<file path="src/rtl/hakutpu_alu_pkg.sv">
// Shared constants and vector types for the FP16 ALU array and its result path.
package hakutpu_alu_pkg;
  localparam int ALU_LANES   = 16;
  localparam int FP16_W      = 16;
  localparam int ALU_LATENCY = 5;

  typedef logic [FP16_W-1:0] fp16_t;
  typedef fp16_t [0:ALU_LANES-1] alu_vec_t;
endpackage

</file>
<file path="src/rtl/alu_tag_delay.sv">
// {valid, tag} shift register that tracks each granted issue through the fixed-latency ALU.
module alu_tag_delay #(
  parameter int LAT   = 5,
  parameter int TAG_W = 4
) (
  input  logic             clk,
  input  logic             rst,
  input  logic             in_valid,
  input  logic [TAG_W-1:0] in_tag,
  output logic             out_valid,
  output logic [TAG_W-1:0] out_tag
);
  logic [LAT-1:0]   vld_q, vld_d;
  logic [TAG_W-1:0] tag_q [LAT];
  logic [TAG_W-1:0] tag_d [LAT];

  always_comb begin
    vld_d    = '0;
    vld_d[0] = in_valid;
    for (int i = 0; i < LAT; i++) tag_d[i] = '0;
    tag_d[0] = in_tag;
    for (int i = 1; i < LAT; i++) begin
      vld_d[i] = vld_q[i-1];
      tag_d[i] = tag_q[i-1];
    end
  end

  always_ff @(posedge clk) begin
    if (!rst) begin
      vld_q <= '0;
      for (int i = 0; i < LAT; i++) tag_q[i] <= '0;
    end else begin
      vld_q <= vld_d;
      tag_q <= tag_d;
    end
  end

  assign out_valid = vld_q[LAT-1];
  assign out_tag   = tag_q[LAT-1];
endmodule

</file>
<file path="src/rtl/alu_result_fifo.sv">
// Issue-credit controller and show-ahead result FIFO behind the FP16 ALU array.
// Optional per-issue tag path enabled by defining ALU_RESULT_FIFO_TAG_EN.
module alu_result_fifo
  import hakutpu_alu_pkg::*;
#(
  parameter int DEPTH   = 8,
  parameter int LANES   = ALU_LANES,
  parameter int WIDTH   = FP16_W,
  parameter int ALU_LAT = ALU_LATENCY,
  parameter int TAG_W   = 4
) (
  input  logic                     clk,
  input  logic                     rst,
  input  logic                     issue_req,
  input  logic [TAG_W-1:0]         issue_tag,
  output logic                     issue_grant,
  input  logic                     alu_out_valid,
  input  logic [LANES*WIDTH-1:0]   alu_out,
  output logic                     res_valid,
  input  logic                     res_ready,
  output logic [LANES*WIDTH-1:0]   res_data,
  output logic [TAG_W-1:0]         res_tag,
  output logic [$clog2(DEPTH):0]   count,
  output logic [$clog2(DEPTH):0]   in_flight,
  output logic                     err_unexp,
  output logic                     err_sync
);
  localparam int PW = $clog2(DEPTH);
  localparam int CW = PW + 1;
  localparam int DW = LANES * WIDTH;
  localparam logic [CW:0]   DEPTH_S = (CW+1)'(DEPTH);
  localparam logic [CW-1:0] DEPTH_C = CW'(DEPTH);

  logic [PW-1:0] wr_ptr_q, wr_ptr_d, rd_ptr_q, rd_ptr_d;
  logic [CW-1:0] count_q, count_d, in_flight_q, in_flight_d;
  logic          err_unexp_q, err_unexp_d, err_sync_q, err_sync_d;
  logic [DW-1:0] mem_q [DEPTH];
  logic [CW:0]   credit_used;
  logic          push, pop, full, dly_valid;

  // Credit counts both stored and in-flight results so the ALU never returns into a full FIFO.
  assign credit_used = {1'b0, count_q} + {1'b0, in_flight_q};
  assign issue_grant = rst && issue_req && (credit_used < DEPTH_S);

  // Consumer handshake: a beat transfers on any cycle where res_valid && res_ready;
  // res_valid never depends on res_ready, and the head stays stable until taken.
  assign full      = (count_q == DEPTH_C);
  assign res_valid = (count_q != '0);
  assign pop       = res_valid && res_ready;
  assign push      = alu_out_valid && (!full || pop);

`ifdef ALU_RESULT_FIFO_TAG_EN
  logic [TAG_W-1:0] dly_tag;
  logic [TAG_W-1:0] tag_mem_q [DEPTH];

  alu_tag_delay #(.LAT(ALU_LAT), .TAG_W(TAG_W)) u_tag_delay (
    .clk(clk), .rst(rst), .in_valid(issue_grant), .in_tag(issue_tag),
    .out_valid(dly_valid), .out_tag(dly_tag)
  );

  always_ff @(posedge clk) begin
    if (push) tag_mem_q[wr_ptr_q] <= dly_tag;
  end

  assign res_tag = tag_mem_q[rd_ptr_q];
`else
  logic dly_tag_unused;
  logic tag_unused;

  alu_tag_delay #(.LAT(ALU_LAT), .TAG_W(1)) u_tag_delay (
    .clk(clk), .rst(rst), .in_valid(issue_grant), .in_tag(1'b0),
    .out_valid(dly_valid), .out_tag(dly_tag_unused)
  );

  assign tag_unused = ^issue_tag;
  assign res_tag    = '0;
`endif

  always_comb begin
    wr_ptr_d    = wr_ptr_q;
    rd_ptr_d    = rd_ptr_q;
    count_d     = count_q;
    in_flight_d = in_flight_q;
    err_unexp_d = err_unexp_q;
    err_sync_d  = err_sync_q;
    if (push) wr_ptr_d = wr_ptr_q + 1'b1;
    if (pop)  rd_ptr_d = rd_ptr_q + 1'b1;
    if (push && !pop)      count_d = count_q + 1'b1;
    else if (pop && !push) count_d = count_q - 1'b1;
    if (issue_grant && !alu_out_valid)
      in_flight_d = in_flight_q + 1'b1;
    else if (!issue_grant && alu_out_valid && (in_flight_q != '0))
      in_flight_d = in_flight_q - 1'b1;
    if (alu_out_valid && (in_flight_q == '0)) err_unexp_d = 1'b1;
    if (alu_out_valid && full && !pop)        err_unexp_d = 1'b1;
    if (dly_valid != alu_out_valid)           err_sync_d  = 1'b1;
  end

  always_ff @(posedge clk) begin
    if (!rst) begin
      wr_ptr_q    <= '0;
      rd_ptr_q    <= '0;
      count_q     <= '0;
      in_flight_q <= '0;
      err_unexp_q <= 1'b0;
      err_sync_q  <= 1'b0;
    end else begin
      wr_ptr_q    <= wr_ptr_d;
      rd_ptr_q    <= rd_ptr_d;
      count_q     <= count_d;
      in_flight_q <= in_flight_d;
      err_unexp_q <= err_unexp_d;
      err_sync_q  <= err_sync_d;
    end
  end

  // Result storage is left unreset; its contents are don't-care until res_valid.
  always_ff @(posedge clk) begin
    if (push) mem_q[wr_ptr_q] <= alu_out;
  end

  assign res_data  = mem_q[rd_ptr_q];
  assign count     = count_q;
  assign in_flight = in_flight_q;
  assign err_unexp = err_unexp_q;
  assign err_sync  = err_sync_q;
endmodule

</file>
<file path="config.mk">
export PLATFORM = ihp-sg13g2
export DESIGN_NAME = alu_result_fifo
export DESIGN_NICKNAME = d
export VERILOG_FILES = /design/src/rtl/hakutpu_alu_pkg.sv /design/src/rtl/alu_tag_delay.sv /design/src/rtl/alu_result_fifo.sv
export SDC_FILE = /design/constraint.sdc
export NUM_CORES = 1
export LEC_CHECK = 0
export ABC_AREA = 1
export BUFFER_PORTS_ARGS = -buffer_cell sg13g2_buf_2
export CORE_MARGIN = 24
export CORE_UTILIZATION = 25
export CTS_BUF_LIST = sg13g2_buf_4 sg13g2_buf_8
export DETAILED_ROUTE_END_ITERATION = 12
export GPL_TIMING_DRIVEN = 0
export PLACE_DENSITY = 0.52
export SYNTH_ARGS = -nofsm -noshare
export SYNTH_HDL_FRONTEND = slang
export SYNTH_SLANG_ARGS = --single-unit
</file>
<file path="constraint.sdc">
create_clock -name clk -period 2.3 [get_ports clk]
set_input_delay 0.115 -clock clk [delete_from_list [all_inputs] [get_ports clk]]
set_output_delay 0.115 -clock clk [all_outputs]
set_load 0.01 [all_outputs]
</file>
==> results of run 1 <==
worst max-delay path, stage by stage (launching register included):
cell and delay, ps:
dfrbpq_1 200, buf_8 100, inv_16 40, buf_16 80, buf_16 80, buf_8 70, buf_16 100, buf_8 90
buf_16 70, buf_8 80, o21ai_1 150, o21ai_1 140, mux2_1 160, buf_2 100
synth_stat cells (all sizes together):
| master | count | area (um2) |
|---|---|---|
| a21o | 1 | 12.7 |
| a21oi | 783 | 7120 |
| buf | 883 | 14700 |
| dfrbpq | 2072 | 102000 |
| inv | 797 | 4370 |
| mux2 | 256 | 4640 |
| nand2 | 1827 | 13400 |
| nand2b | 3 | 27.2 |
| nand3 | 4 | 36.3 |
| nand3b | 1 | 12.7 |
| nand4 | 3 | 32.7 |
| nor2 | 793 | 5780 |
| nor2b | 6 | 72.6 |
| nor3 | 9 | 96.2 |
| o21ai | 3336 | 30300 |
| tiehi | 1 | 7.26 |
| tielo | 1 | 7.26 |
| xnor2 | 2 | 29.0 |
worst paths after layout:
check                               to            startpoint  depth (start not counted)
setup / recovery         res_data[170]              register                         13
hold / removal           mem_q[7][231]          alu_out[231]                          4
setup reg to reg          in_flight[3]              count[2]                         14
hold reg to reg   u_tag_delay.vld_q[4]  u_tag_delay.vld_q[3]                          2
placed cells by master, fill, tap and decap left out, types with 5 or more instances in the layout:
cell,n
a21oi_1,740
a21oi_2,43
buf_1,582
buf_16,211
buf_2,627
buf_4,303
buf_8,939
dfrbpq_1,2070
dlygate4sd3_1,265
inv_1,791
inv_2,8
inv_4,8
mux2_1,191
mux2_2,65
nand2_1,1787
nand2_2,40
nor2_1,772
nor2_2,21
nor2b_2,5
nor3_1,7
o21ai_1,3336
tiehi,2072
power by group:
group / total, mW / internal, mW / switching (mW)
Sequential: 63.8 / 61.0 / 2.85
Clock: 22.7 / 12.5 / 10.2
Combinational: 24.8 / 10.9 / 13.9
Total: 111 / 84.3 / 27.0
registers in the layout (all words and copies together), names as in the netlist, named ones only:
| register | count |
|---|---|
| u_tag_delay.vld_q | 5 |
| count | 4 |
| err_sync | 1 |
| wr_ptr_q | 3 |
| mem_q | 2048 |
| in_flight | 4 |
| rd_ptr_q | 3 |
| err_unexp | 1 |
cell type report:
| cell class | count | area [um2] | share of cell area, % |
|---|---|---|---|
| sequential | 2072 | 102000 | 43.5 |
| clock inverter | 12 | 98.0 | 0.0420 |
| tie | 2076 | 15100 | 6.46 |
| buffer | 865 | 18700 | 7.99 |
| antenna | 4 | 21.8 | 0.00933 |
| inverter | 797 | 4410 | 1.89 |
| clock buffer | 390 | 9200 | 3.94 |
| multi-input combinational | 7024 | 61900 | 26.5 |
| timing repair buffer | 1672 | 22500 | 9.64 |
per-layer routing:
| metal | global-route usage (%) | part of all wire [%] | vias up |
|---|---|---|---|
| Metal4 | 0.0243 | 1.6 | 11 |
| Metal5 | 0.0266 | 0.098 | - |
| Metal2 | 18.1 | 50 | 37600 |
| Metal3 | 14.1 | 48 | 1005 |
| Metal1 | - | - | 43700 |
stage by stage:
stage | total power, mW | setup TNS, ps
2_1_floorplan | 76.9 | 0
3_3_place_gp | 85.8 | -337
3_5_place_dp | 86.7 | -9400
4_1_cts | 111 | -5410
5_1_grt | 117 | -30670
6_report | 111 | 0
kinds of logic after synthesis:
family	Yosys count	share of synthesized area (%)
and+or+nand+nor	2646	10.7
other	2	0.00797
muxes	256	2.55
DFF	2072	55.7
xor gates and xnor gates	2	0.0159
AOI/OAI and AO/OA	4120	20.5
buffers and inverters	1680	10.5
repair_timing:
action                                  4_1_cts  5_1_grt
gates resized for setup                     804      615
endpoints found under the hold margin      2072        3
setup buffers                                53       84
pin swaps                                   158      236
hold buffers                                262        3
endpoints found under the setup margin      306      311
==> reports/metrics.csv, run 1 <==
stage,metric,value,unit
sta,min_period_over_period,93.3,%
final_layout,n_fill_cell,47800,
sta,max_freq,0.466,GHz
logic_synthesis,ys_types,29,
placement,dpl_cell_area,0.207,mm2
sta,drv_fanout,4,
worst_setup_path,startpoint_type,register,
clocking,htreeDepth,6,
grt,grt_pass1_vias,85200,
status,violations,max-fanout violations,
placement,place_ws,-224,ps
floorplan,tapCellCount,0,
final_layout,final_util,32.2,%
logic_synthesis,netlist_area,0.182,mm2
sta,final-max-slew-violation-count,0,
logic_synthesis,synth_cells,10800,
sta,hold_viol,0,
floorplan,dieArea,0.813,mm2
logic_synthesis,ys_ff_latch,2072,
sta,fin_crit,2150,ps
worst_setup_path,reg2reg_setup_slack,280,ps
drt,drt_iter0_markers,3437,
run,drv_cap,0,
drt,vias,82200,
grt,grt_start_max_net_pins,17,
placement,hpwl,409000,um
worst_setup_path,critPathCaptureType,primary output,
grt,antenna_found_initial,13,
drt,viasPerCell,5.52,
worst_setup_path,cp_max_fo,8,
final_layout,area_growth,28.1,%
logic_synthesis,synth_warnings,1,
grt,grt_overflow,0,
drt,wl_metal2,265000,um
clocking,clk_latency,590,ps
clocking,clkTransAtPathRegs,30,ps
final_layout,post-route-cell-area,0.233,mm2
sta,hold_ws,226,ps
worst_setup_path,setup.worst_path.class,reg -> out,
status,outcome,finished with violations,
sta,setup_violations,0,
clocking,clock_path_buffers,4,
sta,fin_worst_skew,27.8,ps
clocking,cts-root-buf,buf_8,
worst_setup_path,arrival,2030,ps
sta,tightest_slew,380,ps
drt,first_pass_iters,5,
worst_setup_path,required,2180,ps
power_and_ir_drop,powerDensity,477,mW/mm2
sta,grt_setup_unrepaired,true,
floorplan,fp.dieH,902,um
hold_path,hold_class,in -> reg,
logic_synthesis,avgSynthCellArea,16.9,um2
drt,wl,525000,um
final_layout,instances_no_fill,14900,
final_layout,nNetsFinal,15100,
placement,portBuffers,527,
floorplan,die_w,902,um
sta,timing.slew.headroom,84.8,%
drt,drtAntennaViolNets,0,
grt,grt_pass1_wl,727000,um
floorplan,core_area,0.726,mm2
placement,place_congestion,0.498,
floorplan,start_util,25.1,%
clocking,clock_sinks,2072,
drt,post-route-drc-count,0,
sta,fin_ws,153,ps
clocking,cts_tree,built,
clocking,tritoncts.num_buffers,332,
floorplan,row_count,225,
logic_synthesis,ys_seq_area_share,55.7,%
power_and_ir_drop,ir_drop,25000,uV
drt,metal3_length,251000,um
drt,wl_metal4,8270,um
power_and_ir_drop,leakage,32200,nW
final_layout,drive_above_1_share,15.3,%
placement,placed_cells,14100,
floorplan,num_io_pins,537,
grt,track_usage,7.99,%
drt,wl_per_cell,35.2,um
Note: power is estimated with default switching activity, not from simulation.
==> run 2: changes to the inputs <==
- PLACE_DENSITY: 0.52 -> 0.53
- clock period: 2.3 -> 1.9 ns (I/O delays scaled with it)
==> run 2 against run 1 <==
Effect of this change: the flow finishes with violations (max-fanout violations, negative setup slack); via count increased by 0.22%; die area unchanged; sequential share of layout area increased by 0.71 points; global-route usage about the same; utilization decreased by 0.52 points; power increased by 20%; clock-buffer cell count increased by 1; clock power increased by 21%; register-to-register slack got worse by 430 ps; non-clock buffer count decreased by 40; critical endpoint is now res_data[253].
==> reports/metrics.csv, run 2 (synthesis gave the netlist of run 1 again) <==
stage,metric,value,unit
final_layout,largest-register,mem_q,
sta,final-max-slew-violation-count,0,
power_and_ir_drop,leakage,32300,nW
floorplan,core_area,0.726,mm2
placement,hpwl,409000,um
drt,wl,521000,um
worst_setup_path,startpoint_type,register,
sta,fin_worst_skew,23.0,ps
sta,min_period_over_period,109,%
floorplan,dieArea,0.813,mm2
worst_setup_path,max_stage_delay,240,ps
floorplan,fp.dieH,902,um
sta,hold_viol,0,
final_layout,layout_commonest_cell,o21ai_1,
drt,drtAntennaViolNets,0,
grt,grt_pass1_wl,724000,um
status,outcome,finished with violations,
final_layout,area_growth,26.1,%
worst_setup_path,critPathCaptureType,primary output,
hold_path,hold_class,in -> reg,
worst_setup_path,setup.worst_path.class,reg -> out,
worst_setup_path,required,1800,ps
worst_setup_path,crit_slowest_cell,mux2_2,
placement,place_congestion,0.495,
final_layout,n_fill_cell,48000,
final_layout,instances_no_fill,14900,
clocking,cts_tree,built,
floorplan,num_io_pins,537,
drt,wl_per_cell,35.0,um
clocking,tritoncts.num_buffers,333,
worst_setup_path,cp_num_buf_inv,8,
floorplan,start_util,25.1,%
grt,grt_overflow,0,
final_layout,nNetsFinal,15100,
floorplan,row_count,225,
clocking,clkTransAtPathRegs,30,ps
sta,max_freq,0.483,GHz
final_layout,post-route-cell-area,0.230,mm2
placement,portBuffers,527,
sta,grt_setup_unrepaired,true,
run,drv_cap,0,
placement,place_ws,-624,ps
grt,grt_pass1_vias,85500,
power_and_ir_drop,powerDensity,584,mW/mm2
drt,post-route-drc-count,0,
drt,first_pass_iters,5,
drt,viasPerCell,5.54,
grt,grt_start_max_net_pins,17,
final_layout,drive_above_1_share,14.8,%
worst_setup_path,cp_max_fo,8,
final_layout,largest_reg_flops,2048,
sta,setup_violations,912,
sta,drv_fanout,6,
clocking,cts-root-buf,buf_8,
power_and_ir_drop,ir_drop,30600,uV
final_layout,final_cell_mix,"3,336 x o21ai_1, 2,072 x tiehi, 2,069 x dfrbpq_1",
clocking,clk_latency,580,ps
sta,timing.slew.headroom,84.5,%
drt,drt_iter0_markers,3655,
placement,dpl_cell_area,0.207,mm2
grt,antenna_found_initial,17,
sta,tightest_slew,389,ps
status,violations,"max-fanout violations, negative setup slack",
worst_setup_path,arrival,1980,ps
clocking,htreeDepth,6,
placement,placed_cells,14100,
floorplan,tapCellCount,0,
final_layout,largestRegisters,"mem_q: 2048 flops, u_tag_delay.vld_q: 5 flops",
drt,vias,82400,
sta,setup_tns,-43940,ps
clocking,clock_sinks,2072,
worst_setup_path,crit_family,buffers and inverters,
clocking,clock_path_buffers,4,
floorplan,die_w,902,um
worst_setup_path,crit_path_frequent_cell,buf_16,
grt,track_usage,7.94,%
sta,fin_ws,-172,ps
worst_setup_path,path_cells,inv_4 > buf_16 > buf_16 > buf_8 > buf_16 > buf_4 > buf_4 > o21ai_1 > o21ai_1 > mux2_2 > buf_8,
power_and_ir_drop,p_total,134,mW
sta,fin_crit,2070,ps
[run 2: changes by cell type in the layout (fill, tap and decap cells not counted), moves of 12 or more]
cell,delta
buf_16,-73
buf_2,+62
buf_8,-49
a21oi_1,+28
a21oi_2,-28
buf_4,+23
nor2_1,+12
nor2_2,-12
[run 2: metal layers]
| layer | track usage (%) | vias to the layer above | wire, um |
|---|---|---|---|
| Metal5 | 0.0123 | - | 249 |
| Metal4 | 0.0194 | 8 | 8500 |
| Metal3 | 13.9 | 1100 | 248000 |
| Metal2 | 18.1 | 37700 | 264000 |
| Metal1 | - | 43600 | - |
[run 2: final timing paths]
check	start	to	slack, ps	cells past startpoint
max	register	res_data[253]	-170	11
min	alu_out_valid	err_unexp	200	5
max reg2reg	count[2]	mem_q[2][95]	-150	13
min reg2reg	u_tag_delay.vld_q[2]	u_tag_delay.vld_q[3]	260	2
[run 2: power breakdown]
part,total [mW],switching (mW),internal (mW)
registers,77.3,3.43,73.8
clock network,27.5,12.3,15.2
logic,29.2,16.7,12.5
total,134,32.5,102
[run 2: timing repair]
item / CTS / global route
endpoints found under the hold margin: 2072 / 1
hold buffers: 262 / 2
setup buffers: 34 / 50
gates resized for setup: 749 / 382
setup endpoints to repair: 1643 / 2160
pin swaps: 190 / 122
[run 2: area by class of cell]
type / count / area, um2 / area share (%)
Timing Repair Buffer: 1621 / 19500 / 8.49
Antenna cell: 9 / 49.0 / 0.0213
Inverter: 797 / 4410 / 1.92
Buffer: 876 / 18000 / 7.86
Clock inverter: 14 / 111 / 0.0482
Clock buffer: 391 / 9220 / 4.02
Tie cell: 2076 / 15100 / 6.56
Sequential cell: 2072 / 102000 / 44.2
Multi-Input combinational cell: 7024 / 61700 / 26.9
[run 2: worst min-delay path, stage by stage]
cell	delay, ps
dlygate4sd3_1	370
buf_4	100
inv_1	50
a21o_1	80
a21oi_1	50
[run 2: stage by stage]
| stage | hold WS (ps) | util (%) |
|---|---|---|
| 2_1_floorplan | 241 | - |
| 3_3_place_gp | 246 | 27.8 |
| 3_5_place_dp | 250 | 28.6 |
| 4_1_cts | 9.67 | 31.1 |
| 5_1_grt | 3.24 | 31.6 |
| 6_report | 202 | 31.6 |
==> run 3: changes to the inputs <==
- CTS_BUF_LIST: sg13g2_buf_4 sg13g2_buf_8 -> sg13g2_buf_4 sg13g2_buf_8 sg13g2_buf_16
==> run 3 against run 2 <==
Effect of this change: the flow still finishes with violations (max-fanout violations, negative setup slack); clock-buffer cell count down 2; via count up 0.25%; first-iteration DRC count up 0.82%; sequential share of layout area down 1.6 points; die area unchanged; critical path depth down 1; worst hold slack worse by 55 ps; power up 13%; critical path type unchanged; critical endpoint is now res_data[148].
==> reports/metrics.csv, run 3 (synthesis gave the netlist of run 1 again) <==
stage,metric,value,unit
final_layout,final_util,32.8,%
sta,min_period_over_period,107,%
sta,tightest_slew,425,ps
sta,final-max-slew-violation-count,0,
worst_setup_path,crit_path_frequent_cell,buf_2,
power_and_ir_drop,p_int,116,mW
placement,place_congestion,0.495,
grt,grt_pass1_vias,85600,
final_layout,layout_commonest_cell,o21ai_1,
status,outcome,finished with violations,
sta,fin_worst_skew,24.9,ps
drt,wl_per_cell,35.1,um
clocking,clock_path_buffers,4,
worst_setup_path,startpoint_type,register,
floorplan,fp.dieH,902,um
run,drv_cap,0,
final_layout,drive_above_1_share,14.9,%
grt,grt_overflow,0,
grt,grt_start_max_net_pins,17,
worst_setup_path,arrival,1940,ps
drt,drtAntennaViolNets,0,
power_and_ir_drop,ir_drop,33800,uV
final_layout,largest_reg_flops,2048,
placement,dpl_cell_area,0.207,mm2
sta,setup_violations,83,
final_layout,largestRegisters,"mem_q: 2048 flops, u_tag_delay.vld_q: 5 flops",
grt,grt_pass1_wl,726000,um
worst_setup_path,path_cells,buf_16 > inv_16 > buf_16 > buf_4 > buf_2 > buf_2 > o21ai_1 > o21ai_1 > mux2_1 > buf_2,
hold_path,hold_class,in -> reg,
grt,track_usage,7.96,%
clocking,cts_tree,built,
drt,post-route-drc-count,0,
placement,portBuffers,527,
sta,hold_viol,0,
worst_setup_path,cp_max_fo,8,
sta,timing.slew.headroom,83.1,%
floorplan,num_io_pins,537,
sta,drv_fanout,4,
sta,max_freq,0.492,GHz
clocking,clock_sinks,2072,
floorplan,row_count,225,
drt,drt_iter0_markers,3685,
final_layout,final_cell_mix,"3,336 x o21ai_1, 2,072 x tiehi, 2,066 x dfrbpq_1",
power_and_ir_drop,p_sw_share,23.1,%
sta,fin_ws,-133,ps
floorplan,die_w,902,um
floorplan,start_util,25.1,%
drt,vias,82600,
power_and_ir_drop,p_seq_share,51.2,%
floorplan,dieArea,0.813,mm2
placement,hpwl,409000,um
final_layout,nNetsFinal,15100,
worst_setup_path,critPathCaptureType,primary output,
worst_setup_path,setup.worst_path.class,reg -> out,
clocking,clkTransAtPathRegs,30,ps
floorplan,tapCellCount,0,
power_and_ir_drop,p_comb_share,19.3,%
clocking,tritoncts.num_buffers,329,
drt,viasPerCell,5.56,
final_layout,largest-register,mem_q,
power_and_ir_drop,power_frac_clock,29.5,%
drt,first_pass_iters,5,
sta,fin_crit,2030,ps
drt,wl,522000,um
sta,grt_setup_unrepaired,true,
clocking,cts-root-buf,buf_16,
clocking,htreeDepth,6,
clocking,clk_latency,490,ps
final_layout,area_growth,30.8,%
worst_setup_path,required,1800,ps
power_and_ir_drop,p_sw,35.0,mW
floorplan,core_area,0.726,mm2
worst_setup_path,max_stage_delay,200,ps
status,violations,"max-fanout violations, negative setup slack",
grt,antenna_found_initial,16,
final_layout,post-route-cell-area,0.238,mm2
power_and_ir_drop,leakage,32100,nW
worst_setup_path,crit_slowest_cell,dfrbpq_2,
power_and_ir_drop,powerDensity,635,mW/mm2
==> run 3: worst max-delay path, delay by kind of cell, from the launching register on <==
family,cells,cell delay (ps)
buffers and inverters,7,710
flip-flops,1,200
multiplexers,1,180
AO/OA/AOI/OAI,2,350
==> run 3: power by group through the flow <==
| stage | logic [mW] | clock network (mW) | registers (mW) |
|---|---|---|---|
| 2_1_floorplan | 16.2 | 0 | 76.9 |
| 3_3_place_gp | 26.2 | 0 | 77.7 |
| 3_5_place_dp | 27.1 | 0 | 77.8 |
| 4_1_cts | 28.5 | 44.8 | 77.4 |
| 5_1_grt | 33.0 | 46.5 | 78.1 |
| 6_report | 29.2 | 44.6 | 77.4 |
==> run 3: worst paths after layout <==
path / slack (ps) / start / cells after the start / to
worst min register to register: 250 / u_tag_delay.vld_q[2] / 2 / u_tag_delay.vld_q[3]
worst min-delay path: 150 / alu_out[8] / 3 / mem_q[5][8]
worst max-delay path: -130 / register / 10 / res_data[148]
worst max register to register: -40 / count[2] / 13 / mem_q[2][99]
==> run 3: timing repair <==
action                     in CTS  in global routing
setup endpoints to repair    1863               2112
hold endpoints to repair     2055                  0
hold buffers                  261                  0
pin swaps                     121                170
setup buffers                  23                 60
resized for setup             635                553
==> run 3: layer usage <==
layer   vias up  global-route usage, %  wire length, um
Metal4       25                 0.0680             9720
Metal3     1161                   14.0           248000
Metal1    43600                      -                -
Metal2    37900                   18.2           264000
Metal5        -                 0.0123              371
==> run 3: layout make-up <==
class	count	area (um2)
Timing Repair Buffer	1617	19500
Inverter	797	4410
Clock inverter	3	25.4
Multi-Input combinational cell	7024	61800
Tie cell	2076	15100
Antenna cell	2	10.9
Fill cell	47300	488000
Buffer	878	18200
Clock buffer	389	17600
Sequential cell	2072	102000
==> run 3: through the flow <==
step | setup TNS [ps] | cells | hold slack [ps] | setup WS [ps] | total power, mW
final | -1900 | 14900 | 146 | -133 | 151
after global routing | -353830 | 14900 | 8.51 | -500 | 158
after CTS | -270200 | 14800 | 8.55 | -441 | 151
after detailed placement | -232280 | 14100 | 250 | -624 | 105
after global placement | -40910 | 13400 | 246 | -429 | 104
after floorplan | 0 | 12900 | 241 | 653 | 93.1
